--- config.mk ---
export PLATFORM = asap7
export DESIGN_NAME = input_buffer
export DESIGN_NICKNAME = d
export VERILOG_FILES = /design/src/rtl/input_buffer.sv
export SDC_FILE = /design/constraint.sdc
export NUM_CORES = 1
export LEC_CHECK = 0
export BUFFER_PORTS_ARGS = -buffer_cell BUFx2_ASAP7_75t_R
export CAP_MARGIN = 20
export CORE_MARGIN = 1
export CORE_UTILIZATION = 59
export CORNER = TC
export CTS_BUF_LIST = BUFx8_ASAP7_75t_R
export DETAILED_ROUTE_END_ITERATION = 16
export GPL_TIMING_DRIVEN = 0
export MAX_ROUTING_LAYER = M5
export PLACE_DENSITY = 0.83
export SYNTH_ARGS = -nofsm -noshare
export SYNTH_HDL_FRONTEND = slang
export SYNTH_SLANG_ARGS = --single-unit
--- constraint.sdc ---
# times in ps, capacitances in fF
create_clock -name clk -period 370 [get_ports clk]
set_input_delay 37 -clock clk [delete_from_list [all_inputs] [get_ports clk]]
set_output_delay 37 -clock clk [all_outputs]
set_load 5 [all_outputs]
--- src/rtl/input_buffer.sv ---
// Router input buffer: a circular FIFO of flits with occupancy status, a registered
// credit-return pulse per popped flit and a sticky overflow flag for dropped writes.
// The head entry feeds both the crossbar and the arbiter address input.
module input_buffer #(
   parameter int unsigned FLIT_W = 16,
   parameter int unsigned DEPTH  = 4,
   localparam int unsigned CNT_W = $clog2(DEPTH) + 1
) (
   input  logic              clk,
   input  logic              reset,
   input  logic [FLIT_W-1:0] ib_data_i,
   input  logic              ib_write_i,
   input  logic              ib_read_i,
   output logic [FLIT_W-1:0] ib_data_o,
   output logic [FLIT_W-1:0] ib_addr_header_o,
   output logic              ib_empty_o,
   output logic              ib_full_o,
   output logic [CNT_W-1:0]  ib_count_o,
   output logic              ib_credit_o,
   output logic              ib_overflow_o
);

   localparam int unsigned PTR_W = $clog2(DEPTH);
   localparam logic [CNT_W-1:0] FULL_CNT = CNT_W'(DEPTH);

   logic [FLIT_W-1:0] mem [DEPTH];
   logic [PTR_W-1:0]  wr_ptr_q, rd_ptr_q;
   logic [CNT_W-1:0]  count_q;
   logic              credit_q;
   logic              overflow_q;

   logic is_empty, is_full;
   logic rd_accept, wr_accept, wr_drop;

   // Accept decisions; a read on an empty buffer never lets a same-cycle write fall through.
   always_comb begin
      is_empty  = (count_q == '0);
      is_full   = (count_q == FULL_CNT);
      rd_accept = ib_read_i && !is_empty;
      wr_accept = ib_write_i && (!is_full || rd_accept);
      wr_drop   = ib_write_i && !wr_accept;
   end

   // Flit storage, deliberately without reset.
   always_ff @(posedge clk) begin
      if (wr_accept) begin
         mem[wr_ptr_q] <= ib_data_i;
      end
   end

   // Pointers, occupancy, credit pulse and sticky overflow.
   always_ff @(posedge clk or negedge reset) begin
      if (!reset) begin
         wr_ptr_q   <= '0;
         rd_ptr_q   <= '0;
         count_q    <= '0;
         credit_q   <= 1'b0;
         overflow_q <= 1'b0;
      end else begin
         if (wr_accept) begin
            wr_ptr_q <= wr_ptr_q + PTR_W'(1);
         end
         if (rd_accept) begin
            rd_ptr_q <= rd_ptr_q + PTR_W'(1);
         end
         unique case ({wr_accept, rd_accept})
            2'b10:   count_q <= count_q + CNT_W'(1);
            2'b01:   count_q <= count_q - CNT_W'(1);
            default: count_q <= count_q;
         endcase
         credit_q <= rd_accept;
         if (wr_drop) begin
            overflow_q <= 1'b1;
         end
      end
   end

   assign ib_data_o        = mem[rd_ptr_q];
   assign ib_addr_header_o = mem[rd_ptr_q];
   assign ib_empty_o       = is_empty;
   assign ib_full_o        = is_full;
   assign ib_count_o       = count_q;
   assign ib_credit_o      = credit_q;
   assign ib_overflow_o    = overflow_q;

endmodule

--- asap7_excerpts/config.mk ---
# Excerpt of asap7/config.mk
# A value set with ?= is a default, which the design's own settings replace.
export DONT_USE_CELLS          = *x1p*_ASAP7* *xp*_ASAP7*
export DONT_USE_CELLS          += SDF* ICG*
export MIN_ROUTING_LAYER       ?= M2
export MIN_CLK_ROUTING_LAYER   ?= M4
export MAX_ROUTING_LAYER       ?= M7
--- asap7_excerpts/tech.lef ---
# Excerpt of asap7/lef/asap7_tech_1x_201209.lef
LAYER M2
  TYPE ROUTING ;
  DIRECTION HORIZONTAL ;
  WIDTH 0.018 ;
  PITCH 0.045 0.036 ;
END M2
LAYER M3
  TYPE ROUTING ;
  DIRECTION VERTICAL ;
  PITCH 0.036 ;
  WIDTH 0.018 ;
END M3
LAYER M4
  TYPE ROUTING ;
  DIRECTION HORIZONTAL ;
  PITCH 0.048 ;
  WIDTH 0.024 ;
END M4
LAYER M5
  TYPE ROUTING ;
  DIRECTION VERTICAL ;
  PITCH 0.048 ;
  WIDTH 0.024 ;
END M5
LAYER M6
  TYPE ROUTING ;
  DIRECTION HORIZONTAL ;
  PITCH 0.064 ;
  WIDTH 0.032 ;
END M6
LAYER M7
  TYPE ROUTING ;
  DIRECTION VERTICAL ;
  PITCH 0.064 ;
  WIDTH 0.032 ;
  TYPE ROUTING ;
  DIRECTION VERTICAL ;
END M7
# Excerpt of asap7/lef/asap7sc7p5t_28_R_1x_220121a.lef
SITE asap7sc7p5t
  CLASS CORE ;
  SIZE 0.054 BY 0.270 ;
END asap7sc7p5t
--- asap7_excerpts/setRC.tcl ---
# Excerpt of asap7/setRC.tcl
# Resistance in kohm and capacitance in fF, per um of wire. Final timing uses extracted values instead.
set_layer_rc -layer M2 -resistance 4.62311E-02 -capacitance 1.84542E-01
set_layer_rc -layer M3 -resistance 3.63251E-02 -capacitance 1.53955E-01
set_layer_rc -layer M4 -resistance 2.03083E-02 -capacitance 1.89434E-01
set_layer_rc -layer M5 -resistance 1.93005E-02 -capacitance 1.71593E-01
set_layer_rc -layer M6 -resistance 1.18619E-02 -capacitance 1.76146E-01
set_layer_rc -layer M7 -resistance 1.25311E-02 -capacitance 1.47030E-01
set_wire_rc -signal -resistance 3.23151E-02 -capacitance 1.73323E-01
set_wire_rc -clock -resistance 5.13971E-02 -capacitance 1.44549E-01
--- asap7_excerpts/cells.lib ---
/* Excerpt of the cell library that the flow read, with its values unchanged. Cells: for some kinds
   of gate, the type with the most total area after synthesis (run 1). It also covers part of the
   worst setup path after synthesis (run 1). Delay tables are given for some arcs of that path.
   Further tables are examples, with their first few index points only. Units and nominal
   conditions, the same in each file, are given once. Everything else is left out. */
/* asap7/lib/NLDM/asap7sc7p5t_INVBUF_RVT_TT_nldm_220122.lib.gz */
library (asap7sc7p5t_INVBUF_RVT_TT_nldm_211120) {
  delay_model : table_lookup;
  capacitive_load_unit (1,ff);
  leakage_power_unit : "1pW";
  time_unit : "1ps";
  voltage_unit : "1V";
  input_threshold_pct_fall : 50;
  input_threshold_pct_rise : 50;
  nom_temperature : 25;
  nom_voltage : 0.7;
  output_threshold_pct_fall : 50;
  output_threshold_pct_rise : 50;
  slew_lower_threshold_pct_fall : 10;
  slew_lower_threshold_pct_rise : 10;
  slew_upper_threshold_pct_fall : 90;
  slew_upper_threshold_pct_rise : 90;
  operating_conditions (PVT_0P7V_25C) {
    process : 1;
    temperature : 25;
    voltage : 0.7;
  }
  lu_table_template (delay_template_7x7_x1) {
    variable_1 : input_net_transition;
    variable_2 : total_output_net_capacitance;
  }
  cell (BUFx2_ASAP7_75t_R) {
    area : 0.0729;
    leakage_power () {
      value : 136.426;
    }
    pin (Y) {
      direction : output;
      function : "A";
      max_capacitance : 92.16;
      timing () {
        related_pin : "A";
        timing_sense : positive_unate;
        timing_type : combinational;
        cell_fall (delay_template_7x7_x1) {
          index_1 ("5, 10, 20, 40, 80, 160, 320");
          index_2 ("1.44, 2.88, 5.76, 11.52, 23.04, 46.08, 92.16");
          values ( \
            "18.469, 21.5177, 26.7805, 36.4587, 55.2937, 92.8053, 167.651", \
            "20.1543, 23.2247, 28.4881, 38.1668, 57.0363, 94.5265, 169.396", \
            "23.8343, 26.8191, 32.0155, 41.7962, 60.6564, 98.2173, 173.081", \
            "30.2713, 33.4216, 38.7057, 48.4234, 67.1997, 104.667, 179.54", \
            "39.1506, 42.5447, 48.1008, 57.9234, 76.8625, 114.324, 189.127", \
            "51.4428, 55.2048, 61.1634, 71.2342, 90.1515, 127.804, 202.553", \
            "67.8243, 72.1925, 78.8022, 89.4095, 108.375, 145.638, 220.33" \
          );
        }
      }
    }
    pin (A) {
      direction : input;
      capacitance : 0.534279;
    }
  }
}
/* asap7/lib/NLDM/asap7sc7p5t_OA_RVT_TT_nldm_211120.lib.gz */
library (asap7sc7p5t_OA_RVT_TT_nldm_211120) {
  cell (OA21x2_ASAP7_75t_R) {
    area : 0.10206;
    leakage_power () {
      value : 177.822;
    }
    pin (Y) {
      direction : output;
      function : "(A1 * B) + (A2 * B)";
      max_capacitance : 92.16;
    }
    pin (A1) {
      direction : input;
      capacitance : 0.554684;
    }
    pin (A2) {
      direction : input;
      capacitance : 0.584891;
    }
    pin (B) {
      direction : input;
      capacitance : 0.572654;
    }
  }
}
/* asap7/lib/NLDM/asap7sc7p5t_SEQ_RVT_TT_nldm_220123.lib */
library (asap7sc7p5t_SEQ_RVT_TT_nldm_220123) {
  lu_table_template (delay_template_7x7) {
    variable_1 : input_net_transition;
    variable_2 : total_output_net_capacitance;
  }
  power_lut_template (passive_power_template_7x1) {
    variable_1 : input_transition_time;
  }
  cell (DFFASRHQNx1_ASAP7_75t_R) {
    area : 0.37908;
    pin (QN) {
      direction : output;
      function : "IQN";
      max_capacitance : 46.08;
      timing () {
        related_pin : "CLK";
        timing_sense : non_unate;
        timing_type : rising_edge;
        cell_fall (delay_template_7x7) {
          index_1 ("5, 10, 20, 40, 80, 160, 320");
          index_2 ("0.72, 1.44, 2.88, 5.76, 11.52, 23.04, 46.08");
          values ( \
            "52.3163, 58.133, 67.2161, 80.6453, 102.26, 141.037, 216.121", \
            "54.0278, 59.8579, 68.9454, 82.3745, 103.994, 142.767, 217.848", \
            "57.3852, 63.2169, 72.3062, 85.7377, 107.359, 146.133, 221.215", \
            "63.0432, 68.8819, 77.9739, 91.4094, 113.046, 151.79, 226.828", \
            "71.2421, 77.1001, 86.1947, 99.6339, 121.274, 160.028, 235.072", \
            "82.509, 88.3227, 97.4044, 110.844, 132.466, 171.227, 246.26", \
            "97.6352, 103.419, 112.47, 125.896, 147.549, 186.348, 261.403" \
          );
        }
      }
    }
    pin (CLK) {
      direction : input;
      capacitance : 0.462899;
    }
    pin (D) {
      direction : input;
      capacitance : 0.561679;
    }
    pin (RESETN) {
      direction : input;
      capacitance : 0.73979;
    }
    pin (SETN) {
      direction : input;
      capacitance : 1.07945;
    }
    ff (IQN,IQNN) {
      clear : "!SETN";
      clocked_on : "CLK";
      next_state : "!D";
      preset : "!RESETN";
    }
  }
  cell (DFFHQNx1_ASAP7_75t_R) {
    area : 0.2916;
    leakage_power () {
      value : 229.737;
    }
    pin (QN) {
      direction : output;
      function : "IQN";
      max_capacitance : 46.08;
    }
    pin (CLK) {
      direction : input;
      capacitance : 0.474736;
      internal_power () {
        when : "(!D * !QN)";
        fall_power (passive_power_template_7x1) {
          index_1 ("5, 10");
          values ( \
            "0.573837, 0.570405" \
          );
        }
      }
    }
    pin (D) {
      direction : input;
      capacitance : 0.558822;
    }
    ff (IQN,IQNN) {
      clocked_on : "CLK";
      next_state : "!D";
    }
  }
}
/* asap7/lib/NLDM/asap7sc7p5t_SIMPLE_RVT_TT_nldm_211120.lib.gz */
library (asap7sc7p5t_SIMPLE_RVT_TT_nldm_211120) {
  lu_table_template (delay_template_7x7_x1) {
    variable_1 : input_net_transition;
    variable_2 : total_output_net_capacitance;
  }
  cell (NAND2x1_ASAP7_75t_R) {
    area : 0.08748;
    leakage_power () {
      value : 91.2355;
    }
    pin (Y) {
      direction : output;
      function : "(!A) + (!B)";
      max_capacitance : 46.08;
      timing () {
        related_pin : "A";
        timing_sense : negative_unate;
        timing_type : combinational;
        cell_rise (delay_template_7x7_x1) {
          index_1 ("5, 10, 20, 40, 80, 160, 320");
          index_2 ("0.72, 1.44, 2.88, 5.76, 11.52, 23.04, 46.08");
          values ( \
            "10.3771, 13.3413, 19.1228, 30.5845, 53.379, 98.8811, 189.833", \
            "12.0925, 15.154, 20.9162, 32.3863, 55.2153, 100.62, 191.583", \
            "15.7507, 18.7545, 24.5881, 36.0576, 58.8838, 104.254, 195.214", \
            "21.3315, 25.3203, 32.1452, 43.7216, 66.2966, 111.945, 202.613", \
            "29.1912, 34.8475, 43.9521, 58.3469, 81.6269, 126.7, 217.199", \
            "40.4332, 48.1528, 60.5689, 80.4883, 110.823, 157.212, 247.532", \
            "57.4361, 67.6185, 84.5849, 111.54, 153.242, 214.379, 309.309" \
          );
        }
      }
    }
    pin (A) {
      direction : input;
      capacitance : 0.990183;
    }
    pin (B) {
      direction : input;
      capacitance : 0.990331;
    }
  }
}
* Use of the excerpt's cells after synthesis (run 1)
** Instances and area
- DFFHQNx1 :: count 64, area 18.662 µm²
- OA21x2 :: count 66, area 6.736 µm²
- NAND2x1 :: count 67, area 5.861 µm²
- DFFASRHQNx1 :: count 9, area 3.412 µm²
- BUFx2 :: count 38, area 2.770 µm²
- other types (23) :: count 158, area 13.836 µm²
- all cells :: count 402, area 51.278 µm²

* Cell delays on the worst setup path before layout (run 1)
OpenSTA, ideal clock, no wires.
** Launch
- Kind :: reg-to-output
- Launch clock arrival :: 0.0 ps
** Arcs
- DFFASRHQNx1 :: timing arc CLK to QN, edges rise to fall, input transition 0.0 ps, load 1.60 fF, cell delay 57.4 ps
- BUFx2 :: timing arc A to Y, edges fall to fall, input transition 28.9 ps, load 8.08 fF, cell delay 38.9 ps
- BUFx2 :: timing arc A to Y, edges fall to fall, input transition 31.5 ps, load 9.54 fF, cell delay 42.2 ps
- NAND2x1 :: timing arc A to Y, edges fall to rise, input transition 36.2 ps, load 0.57 fF, cell delay 19.5 ps
- OA21x2 :: timing arc B to Y, edges rise to rise, input transition 19.0 ps, load 0.57 fF, cell delay 22.8 ps
- AO21x1 :: timing arc A2 to Y, edges rise to rise, input transition 8.9 ps, load 5.53 fF, cell delay 37.9 ps
- BUFx2 :: timing arc A to Y, edges rise to rise, input transition 52.2 ps, load 5.00 fF, cell delay 37.8 ps
** End of the path
- Data arrival time :: 256.6 ps
- Required time :: 333.0 ps
- Setup slack :: 76.4 ps

==> metrics.yaml, run 1 <==
outcome:
  status: "finished, final reports clean"
hold_path:
  whs_path_depth: 2
  min_from: "ib_data_i[14]"
  hold_class: "in2reg"
  whs_endpoint: "mem[0][14]"
final_layout:
  nets: 500
  syn2layout_area_growth_pct: 17.1
  drive_above_1_share_pct: 45.8
  diodes: 0
  fillCellCount: 504
power_and_ir_drop:
  peakVddDrop_mv: 7.63
  power.leakage_nw: 48.5
  power_density_mw_per_mm2: 27700
critical_path:
  r2r_end: "mem[1][4]"
  end_kind: "output pin"
  cp.required_ps: 333
  start_kind: "register"
  crit_type: "reg2out"
  arrival_ps: 319
  worstRegToRegCells: 5
  r2r_slack_ps: 54
  reg2reg_from: "ib_count_o[2]"
  path_max_fanout: 10
global_routing:
  grt_pass1_wl_mm: 1.69
  grt_overflow: 0
  grt_usage_pct: 13.9
  grt_max_degree: 14
  grt_pass1_vias: 3610
yosys:
  yosysWarnings: 1
  syn_inst: 402
  ys_ff_latch: 73
  seq_area_frac_synth_pct: 43.0
  syn_area_sq_um: 51.3
  ys_types: 28
  synth.avg_cell_area_sq_um: 0.128
route:
  vias: 3810
  drcViolationCount: 0
  drtIter0Drc: 81
  routed_wirelength_mm: 1.07
  ant_nets: 0
  drt_first_pass_iters: 2
  viasPerCell: 6.89
  wl_per_cell_um: 1.94
floorplan:
  start_util_pct: 60.1
  rows: 34
  chipHeight_um: 11.3
  core_sq_um: 85.3
  io_pins: 59
  dieWidth_um: 11.3
  die-area_sq_um: 128
timing:
  min_period_ps: 356
  hold_violations: 0
  max-slew-margin-rel_pct: 60.4
  tightestPinTransition_ps: 127
  final-setup-viol-count: 0
  slew_violations: 0
  finalSetupTns_ps: 0
  rsz0062_at_grt: "no"
  fin_crit_sh_pct: 96.2
  max_freq_mhz: 2810
  layout_setup_ws_ps: 14.1
  finalClockSkew_ps: 2.92
clock_network:
  max-clock-path-buffers: 2
  clkTransAtPathRegs_ps: 18
  cts_root_buffer: "BUFx8"
  cts_sinks: 73
  h-tree-depth: 3
  cts_tree: "done"
  cts_buffers: 9
  clk_latency_ps: 53
  cts_setup_buffers: 0
place:
  pre_cts_ws_ps: 58.3
  gp_congestion: 0.578
  port-buffer-count: 57
  hpwl_um: 735
job:
  max_cap_viol_count: 0
==> critical path, cell delays in order, from the launching register on <==
cell	delay, ps
DFFASRHQNx1	64
BUFx2	42
BUFx3	43
NAND2x1	21
OA21x2	24
AO21x1	23
BUFx2	21
BUFx2	26
==> per-layer routing <==
| layer | wire length [um] | share of wire [%] | track usage (%) | vias up |
|---|---|---|---|---|
| M6 | 0 | 0 | - | 0 |
| M5 | 39 | 3.6 | 3.13 | 0 |
| M3 | 523 | 49 | 21.6 | 262 |
| M7 | 0 | 0 | - | - |
| M4 | 120 | 11 | 2.76 | 40 |
| M1 | - | - | - | 1462 |
| M2 | 390 | 36 | 24.4 | 2046 |
==> worst max-delay path by stage <==
stage / from / end / slack [ps] / cells past startpoint
2_1_floorplan: rd_ptr_q[0] / ib_data_o[10] / 76 / 6
6_report: rd_ptr_q[0] / ib_data_o[3] / 14 / 7
3_5_place_dp: ib_count_o[2] / mem[1][4] / 58 / 5
5_1_grt: rd_ptr_q[0] / ib_data_o[3] / 2 / 7
4_1_cts: rd_ptr_q[0] / ib_data_o[3] / 2 / 7
3_3_place_gp: ib_count_o[2] / mem[1][2] / 59 / 5
==> power by group <==
part / internal, mW / switching [mW]
Combinational: 0.445 / 0.527
Sequential: 0.438 / 0.0693
Clock: 0.0907 / 0.0930
==> what timing repair did <==
item	in CTS	in global routing
endpoints found under the hold margin	9	0
hold buffers	2	0
gates resized for setup	0	1
setup endpoints to repair	0	10
==> layout make-up <==
| type | instances | area (sq um) | area share [%] |
|---|---|---|---|
| clock buffer | 9 | 1.57 | 2.62 |
| tap | 68 | 1.98 | 3.30 |
| multi-input combinational | 245 | 24.1 | 40.1 |
| inverter | 41 | 1.79 | 2.99 |
| timing repair buffer | 59 | 4.30 | 7.16 |
| clock inverter | 7 | 0.554 | 0.923 |
| tie | 9 | 0.394 | 0.655 |
| buffer | 42 | 3.28 | 5.46 |
| sequential | 73 | 22.1 | 36.8 |
==> per-stage QoR <==
stage | power (mW) | instance area [sq um] | std cells | hold WS, ps | util (%)
5_1_grt | 1.71 | 60.1 | 553 | 8.62 | 70.4
2_1_floorplan | 1.29 | 51.6 | 410 | 15.8 | -
4_1_cts | 1.66 | 60.0 | 553 | 11.0 | 70.4
6_report | 1.66 | 60.1 | 553 | 10.4 | 70.4
3_5_place_dp | 1.48 | 57.8 | 535 | 38.9 | 67.7
3_3_place_gp | 1.47 | 57.8 | 535 | 38.4 | 67.7
==> placed cells by master (no fill, tap or decap), types with 2 or more instances in the layout <==
cell and instances:
AND2x2 3, AND3x1 17, AO211x2 2, AO21x1 28, AO21x2 9, AOI21x1 2, BUFx2 96, BUFx3 2
BUFx6f 2, BUFx8 9, DFFASRHQNx1 9, DFFHQNx1 64, INVx1 41, INVx2 2, INVx3 2, INVx5 2
NAND2x1 67, NOR2x1 3, OA211x2 18, OA21x2 66, OR3x1 18, TIEHIx1 9, XNOR2x2 3, XOR2x2 2
==> cells by family (layout without fill, tap and decap cells) <==
logic type,count (synthesis),count (layout),synth area share (%)
AO/OA/AOI/OAI,127,127,25.7
AND/OR/NAND/NOR,113,113,19.7
buffers and inverters,83,158,9.87
flip-flops,73,73,43.0
XOR/XNOR,5,5,1.56
other,1,9,0.0853
==> state kept, by name, indices dropped and copies added, names as in the netlist <==
name / count
ib_overflow_o: 1
ib_credit_o: 1
mem: 64
wr_ptr_q: 2
ib_count_o: 3
rd_ptr_q: 2
==> cell usage after synthesis <==
cell          n  area (sq um)
TIEHIx1       1        0.0437
NAND3x1       1         0.160
AO32x1        1         0.117
AOI21x1       2         0.233
DFFASRHQNx1   9          3.41
NAND2x2       1         0.146
BUFx6f        2         0.292
NOR2x1        3         0.262
AO21x2        9         0.919
OR3x1        18          1.57
NAND2x1      67          5.86
AND3x1       17          1.49
DFFHQNx1     64          18.7
OR4x1         1         0.102
OA21x2       66          6.74
AO21x1       28          2.45
AND4x1        1         0.102
AND2x4        1         0.146
BUFx2        38          2.77
AND2x2        3         0.262
AOI211x1      1         0.175
XNOR2x2       3         0.481
BUFx3         1        0.0875
OA211x2      18          2.10
BUFx4f        1         0.117
AO211x2       2         0.467
XOR2x2        2         0.321
INVx1        41          1.79
(Power assumes the default switching activity.)
==> run 2: changes to the inputs <==
--- a/config.mk
+++ b/config.mk
@@ -7,14 +7,14 @@
 export LEC_CHECK = 0
 export BUFFER_PORTS_ARGS = -buffer_cell BUFx2_ASAP7_75t_R
 export CAP_MARGIN = 20
-export CORE_MARGIN = 1
+export CORE_MARGIN = 1.5
 export CORE_UTILIZATION = 59
 export CORNER = TC
 export CTS_BUF_LIST = BUFx8_ASAP7_75t_R
 export DETAILED_ROUTE_END_ITERATION = 16
 export GPL_TIMING_DRIVEN = 0
 export MAX_ROUTING_LAYER = M5
-export PLACE_DENSITY = 0.83
+export PLACE_DENSITY = 0.82
 export SYNTH_ARGS = -nofsm -noshare
 export SYNTH_HDL_FRONTEND = slang
 export SYNTH_SLANG_ARGS = --single-unit
==> run 2 against run 1 <==
Compared with the run above: sequential power barely moved; global-route usage down 2.4 points; register-to-register slack hardly changed; largest cell class unchanged; largest power group unchanged.
==> metrics.yaml, run 2 (synthesized netlist as in run 1, its figures left out) <==
power_and_ir_drop:
  total_power_mw: 1.65  # -0.52%
  peakVddDrop_mv: 7.87  # +3.2%
  power.leakage_nw: 48.4  # -0.32%
  power_density_mw_per_mm2: 27600  # -0.32%
clock_network:
  cts_buffers: 9  # unchanged
  cts_tree: "done"
  cts_sinks: 73  # unchanged
  cts_root_buffer: "BUFx8"
  clk_latency_ps: 53  # about the same
  clkTransAtPathRegs_ps: 17  # about the same
  cts_setup_buffers: 0  # unchanged
  max-clock-path-buffers: 2  # unchanged
  h-tree-depth: 3  # unchanged
global_routing:
  grt_pass1_vias: 3509  # -2.8%
  grt_overflow: 0  # unchanged
  grt_max_degree: 13  # -1
  grt_pass1_wl_mm: 1.69  # +0.12%
  grt_usage_pct: 11.4  # -2.4 points
critical_path:
  end_kind: "output pin"
  path_max_fanout: 10  # unchanged
  crit_type: "reg2out"
  arrival_ps: 316  # -3 ps
  cp.required_ps: 333  # about the same
  start_kind: "register"
route:
  wl_per_cell_um: 1.96  # +0.83%
  wl_m4_um: 135  # +13%
  drt-m2-wl_um: 397  # +1.8%
  wl_m3_um: 504  # -3.6%
  drtIter0Drc: 80  # -1.2%
  viasPerCell: 6.80  # -1.3%
  drcViolationCount: 0  # unchanged
  drt_first_pass_iters: 4  # +2
  routed_wirelength_mm: 1.08  # +0.65%
  vias: 3753  # -1.5%
  ant_nets: 0  # unchanged
floorplan:
  core_sq_um: 85.3  # unchanged
  io_pins: 59  # unchanged
  start_util_pct: 60.1  # unchanged
  die-area_sq_um: 152  # +18%
  chipHeight_um: 12.3  # +8.8%
  dieWidth_um: 12.3  # +8.8%
  rows: 34  # unchanged
hold_path:
  hold_class: "in2reg"
final_layout:
  drive_above_1_share_pct: 45.7  # -0.11 points
  diodes: 0  # unchanged
  largest_reg_flops: 64  # unchanged
  fillCellCount: 479  # -5.0%
  final_cell_mix: "BUFx2 (96), NAND2x1 (67), OA21x2 (66)"
  nets: 500  # unchanged
  instances_no_fill: 552  # -0.18%
  final_util_pct: 70.3  # -0.14 points
  final_cell_area_sq_um: 59.9  # -0.19%
  regMostFlops: "mem"
  final_common_cell: "BUFx2"
  syn2layout_area_growth_pct: 16.9
place:
  pre_cts_ws_ps: 57.1  # -1.27 ps
  placed_area_sq_um: 57.8  # unchanged
  placed_cells: 535  # unchanged
  gp_congestion: 0.574  # -0.55%
  hpwl_um: 758  # +3.0%
  port-buffer-count: 57  # unchanged
timing:
  slew_violations: 0  # unchanged
  rsz0062_at_grt: "no"
  finalSetupTns_ps: 0  # unchanged
  min_period_ps: 353  # -3.23 ps
  final-setup-viol-count: 0  # unchanged
  finalClockSkew_ps: 2.89  # -0.0292 ps
  max-slew-margin-rel_pct: 61.1  # +0.70 points
  hold_violations: 0  # unchanged
  fin_crit_sh_pct: 95.3  # -0.87 points
  layout_setup_ws_ps: 17.4  # +3.23 ps
  tightestPinTransition_ps: 124  # -2.24 ps
  hold_slack_ps: 10.6  # +0.109 ps
  max_freq_mhz: 2840  # +0.92%
job:
  max_cap_viol_count: 0  # unchanged
outcome:
  status: "finished, final reports clean"
==> run 2: cell types whose count changed in the layout (fill, tap and decap cells not counted) <==
cell	delta
INVx5	-2
INVx3	+2
INVx2	-1
==> run 2: area by class of cell <==
type                            instances  area (sq um)  area share (%)
Buffer                                 42          3.28            5.47
Clock buffer                            9          1.57            2.63
Clock inverter                          6         0.437           0.730
Inverter                               41          1.79            2.99
Multi-Input combinational cell        245          24.1            40.2
Sequential cell                        73          22.1            36.8
Tap cell                               68          1.98            3.31
Tie cell                                9         0.394           0.657
Timing Repair Buffer                   59          4.30            7.18
==> run 2: repair_timing <==
item                                    CTS  global route
hold buffers                              2             0
resized for setup                         0             1
hold endpoints to repair                  9             0
endpoints found under the setup margin    0             4
==> run 2: final timing paths <==
| check | startpoint | to | slack, ps | cells past startpoint |
|---|---|---|---|---|
| worst max-delay path | rd_ptr_q[0] | ib_data_o[1] | 17 | 6 |
| worst min-delay path | ib_data_i[2] | mem[2][2] | 11 | 2 |
| worst max register to register | ib_count_o[2] | mem[1][1] | 56 | 5 |
| worst min register to register | mem[1][8] | mem[1][8] | 65 | 2 |
| max in group asynchronous | reset | rd_ptr_q[0] | 344 | 3 |
| min in group asynchronous | reset | wr_ptr_q[0] | 11 | 3 |
==> run 2: power breakdown <==
part / switching, mW / internal [mW] / total (mW) / leakage (nW)
clock: 0.0870 / 0.0887 / 0.176 / 2.61
combinational: 0.526 / 0.445 / 0.972 / 29.7
sequential: 0.0690 / 0.438 / 0.507 / 16.1
==> run 2: metal layers <==
| layer | global-route usage, % | vias to the layer above | share of wire [%] |
|---|---|---|---|
| M2 | 20.3 | 1960 | 37 |
| M3 | 17.4 | 281 | 47 |
| M4 | 2.13 | 51 | 12 |
| M1 | - | 1461 | - |
| M7 | - | - | 0 |
| M6 | - | 0 | 0 |
| M5 | 3.01 | 0 | 4.0 |
==> run 2: worst max-delay path, stage by stage, from the launching register on <==
cell,delay (ps)
DFFASRHQNx1,64
BUFx2,42
BUFx2,44
OA211x2,38
AO21x1,26
BUFx2,21
BUFx2,26
==> run 3: changes to the inputs <==
==> constraint.sdc (replaced) <==
# times in ps, capacitances in fF
create_clock -name clk -period 370 [get_ports clk]
set_input_delay 18.5 -clock clk [delete_from_list [all_inputs] [get_ports clk]]
set_output_delay 18.5 -clock clk [all_outputs]
set_load 5 [all_outputs]
==> run 3 against run 2 <==
Compared with the run above: final area grew 2.0%; hold slack worse by 6.6 ps; routed wire length grew 1.6%; non-clock buffer count is 17 higher; sequential share of layout area fell by 0.74 points; sequential power about the same; combinational power hardly changed; maximum frequency is 2.2% higher.
==> metrics.yaml, run 3 (synthesized netlist as in run 1, its figures left out) <==
route:
  drt_first_pass_iters: 4  # unchanged
  drtIter0Drc: 84  # +5.0%
  drcViolationCount: 0  # unchanged
  ant_nets: 0  # unchanged
  wl_per_cell_um: 1.93  # -1.5%
  vias: 3846  # +2.5%
  viasPerCell: 6.76  # -0.58%
  routed_wirelength_mm: 1.10  # +1.6%
critical_path:
  r2r_slack_ps: 55  # about the same
  cp_common_cell: "BUFx2"
  cp_top_family: "buffers and inverters"
  slowest_stage: "DFFASRHQNx1"
  crit_type: "reg2out"
  cp.required_ps: 352  # +18 ps
  worstPathCellList: "BUFx2 -> BUFx2 -> NAND2x1 -> OA21x2 -> AO21x1 -> BUFx2 -> BUFx2"
  start_kind: "register"
  slowest_delay_ps: 64  # about the same
  end_kind: "output pin"
  path_max_fanout: 10  # unchanged
  arrival_ps: 326  # +11 ps
  cp_num_buf_inv: 4  # unchanged
power_and_ir_drop:
  peakVddDrop_mv: 7.84  # -0.38%
  power.leakage_nw: 49.5  # +2.3%
  power_density_mw_per_mm2: 27100  # -1.8%
floorplan:
  start_util_pct: 60.1  # unchanged
  dieWidth_um: 12.3  # unchanged
  core_sq_um: 85.3  # unchanged
  rows: 34  # unchanged
  chipHeight_um: 12.3  # unchanged
  io_pins: 59  # unchanged
  die-area_sq_um: 152  # unchanged
timing:
  max-slew-margin-rel_pct: 60.7  # -0.40 points
  max_freq_mhz: 2900  # +2.2%
  finalSetupTns_ps: 0  # unchanged
  hold_slack_ps: 3.92  # -6.63 ps
  slew_violations: 0  # unchanged
  rsz0062_at_grt: "no"
  min_period_ps: 345  # -7.70 ps
  final-setup-viol-count: 0  # unchanged
  hold_violations: 0  # unchanged
  tightestPinTransition_ps: 126  # +1.29 ps
  finalClockSkew_ps: 2.85  # -0.0409 ps
  fin_crit_sh_pct: 93.2  # -2.1 points
place:
  port-buffer-count: 57  # unchanged
  hpwl_um: 758  # unchanged
  gp_congestion: 0.574  # unchanged
  placed_area_sq_um: 57.8  # unchanged
final_layout:
  final_cell_mix: "BUFx2 (114), NAND2x1 (67), OA21x2 (66)"
  regMostFlops: "mem"
  final_cell_area_sq_um: 61.2  # +2.0%
  multi_input_area_sq_um: 24.1  # unchanged
  drive_above_1_share_pct: 47.5  # +1.8 points
  nets: 517  # +3.4%
  largest_reg_flops: 64  # unchanged
  syn2layout_area_growth_pct: 19.3
  fillCellCount: 473  # -1.3%
  final_common_cell: "BUFx2"
  diodes: 0  # unchanged
  ff_latch_area_sq_um: 22.1  # unchanged
clock_network:
  cts_buffers: 9  # unchanged
  cts_root_buffer: "BUFx8"
  cts_sinks: 73  # unchanged
  h-tree-depth: 3  # unchanged
  clkTransAtPathRegs_ps: 16  # about the same
  cts_tree: "done"
  max-clock-path-buffers: 2  # unchanged
  clk_latency_ps: 53  # about the same
global_routing:
  grt_overflow: 0  # unchanged
  grt_pass1_wl_mm: 1.71  # +1.2%
  grt_pass1_vias: 3562  # +1.5%
  grt_usage_pct: 11.6  # +0.12 points
  grt_max_degree: 13  # unchanged
outcome:
  status: "finished, final reports clean"
job:
  max_cap_viol_count: 0  # unchanged
hold_path:
  hold_class: "in2reg"
## run 3: cell count changes in the layout (fill, tap and decap cells not counted)
cell	change
BUFx2	+18
BUFx3	-1
## run 3: final timing paths
check                         startpoint       endpoint  cells past startpoint
min in group asynchronous          reset  ib_count_o[2]                      4
hold reg to reg                mem[1][8]      mem[1][8]                      2
max in group asynchronous          reset    rd_ptr_q[0]                      4
hold / removal                ib_write_i  ib_count_o[0]                      3
setup / recovery             rd_ptr_q[0]   ib_data_o[3]                      7
setup reg to reg           ib_count_o[2]      mem[1][1]                      5
## run 3: repair_timing
item	CTS	global route
resized for setup	0	0
hold buffers	19	0
hold endpoints to repair	42	0
setup buffers	0	0
## run 3: layout make-up
class / count / area share (%)
multi-input combinational: 245 / 39.4
tie: 9 / 0.644
tap: 68 / 3.24
clock buffer: 9 / 2.57
inverter: 41 / 2.93
clock inverter: 6 / 0.715
sequential: 73 / 36.1
buffer: 42 / 5.34
timing repair buffer: 76 / 9.06
## run 3: report_power, final
| group | switching, mW | internal, mW | total, mW |
|---|---|---|---|
| logic | 0.528 | 0.447 | 0.975 |
| clock network | 0.0874 | 0.0887 | 0.176 |
| registers | 0.0691 | 0.438 | 0.507 |
## run 3: tightest hold or removal path, cell delays in order
cell	delay, ps
BUFx4f	17
NAND2x1	11
AO32x1	24
## run 3: routing by layer
metal | GRT usage (%) | wire [um] | up-vias
M5 | 3.01 | 44 | 0
M1 | - | - | 1495
M2 | 20.6 | 414 | 2032
M7 | - | 0 | -
M4 | 2.03 | 127 | 50
M6 | - | 0 | 0
M3 | 17.7 | 512 | 269
## run 3: stage by stage
step	util [%]	cells	setup WS (ps)	total power, mW
finish	71.7	569	25.1	1.66
global route	71.7	569	15.6	1.71
CTS	71.7	569	24.8	1.66
detailed placement	67.7	535	57.1	1.49
global placement	67.7	535	59.1	1.48
floorplan	-	410	94.9	1.29
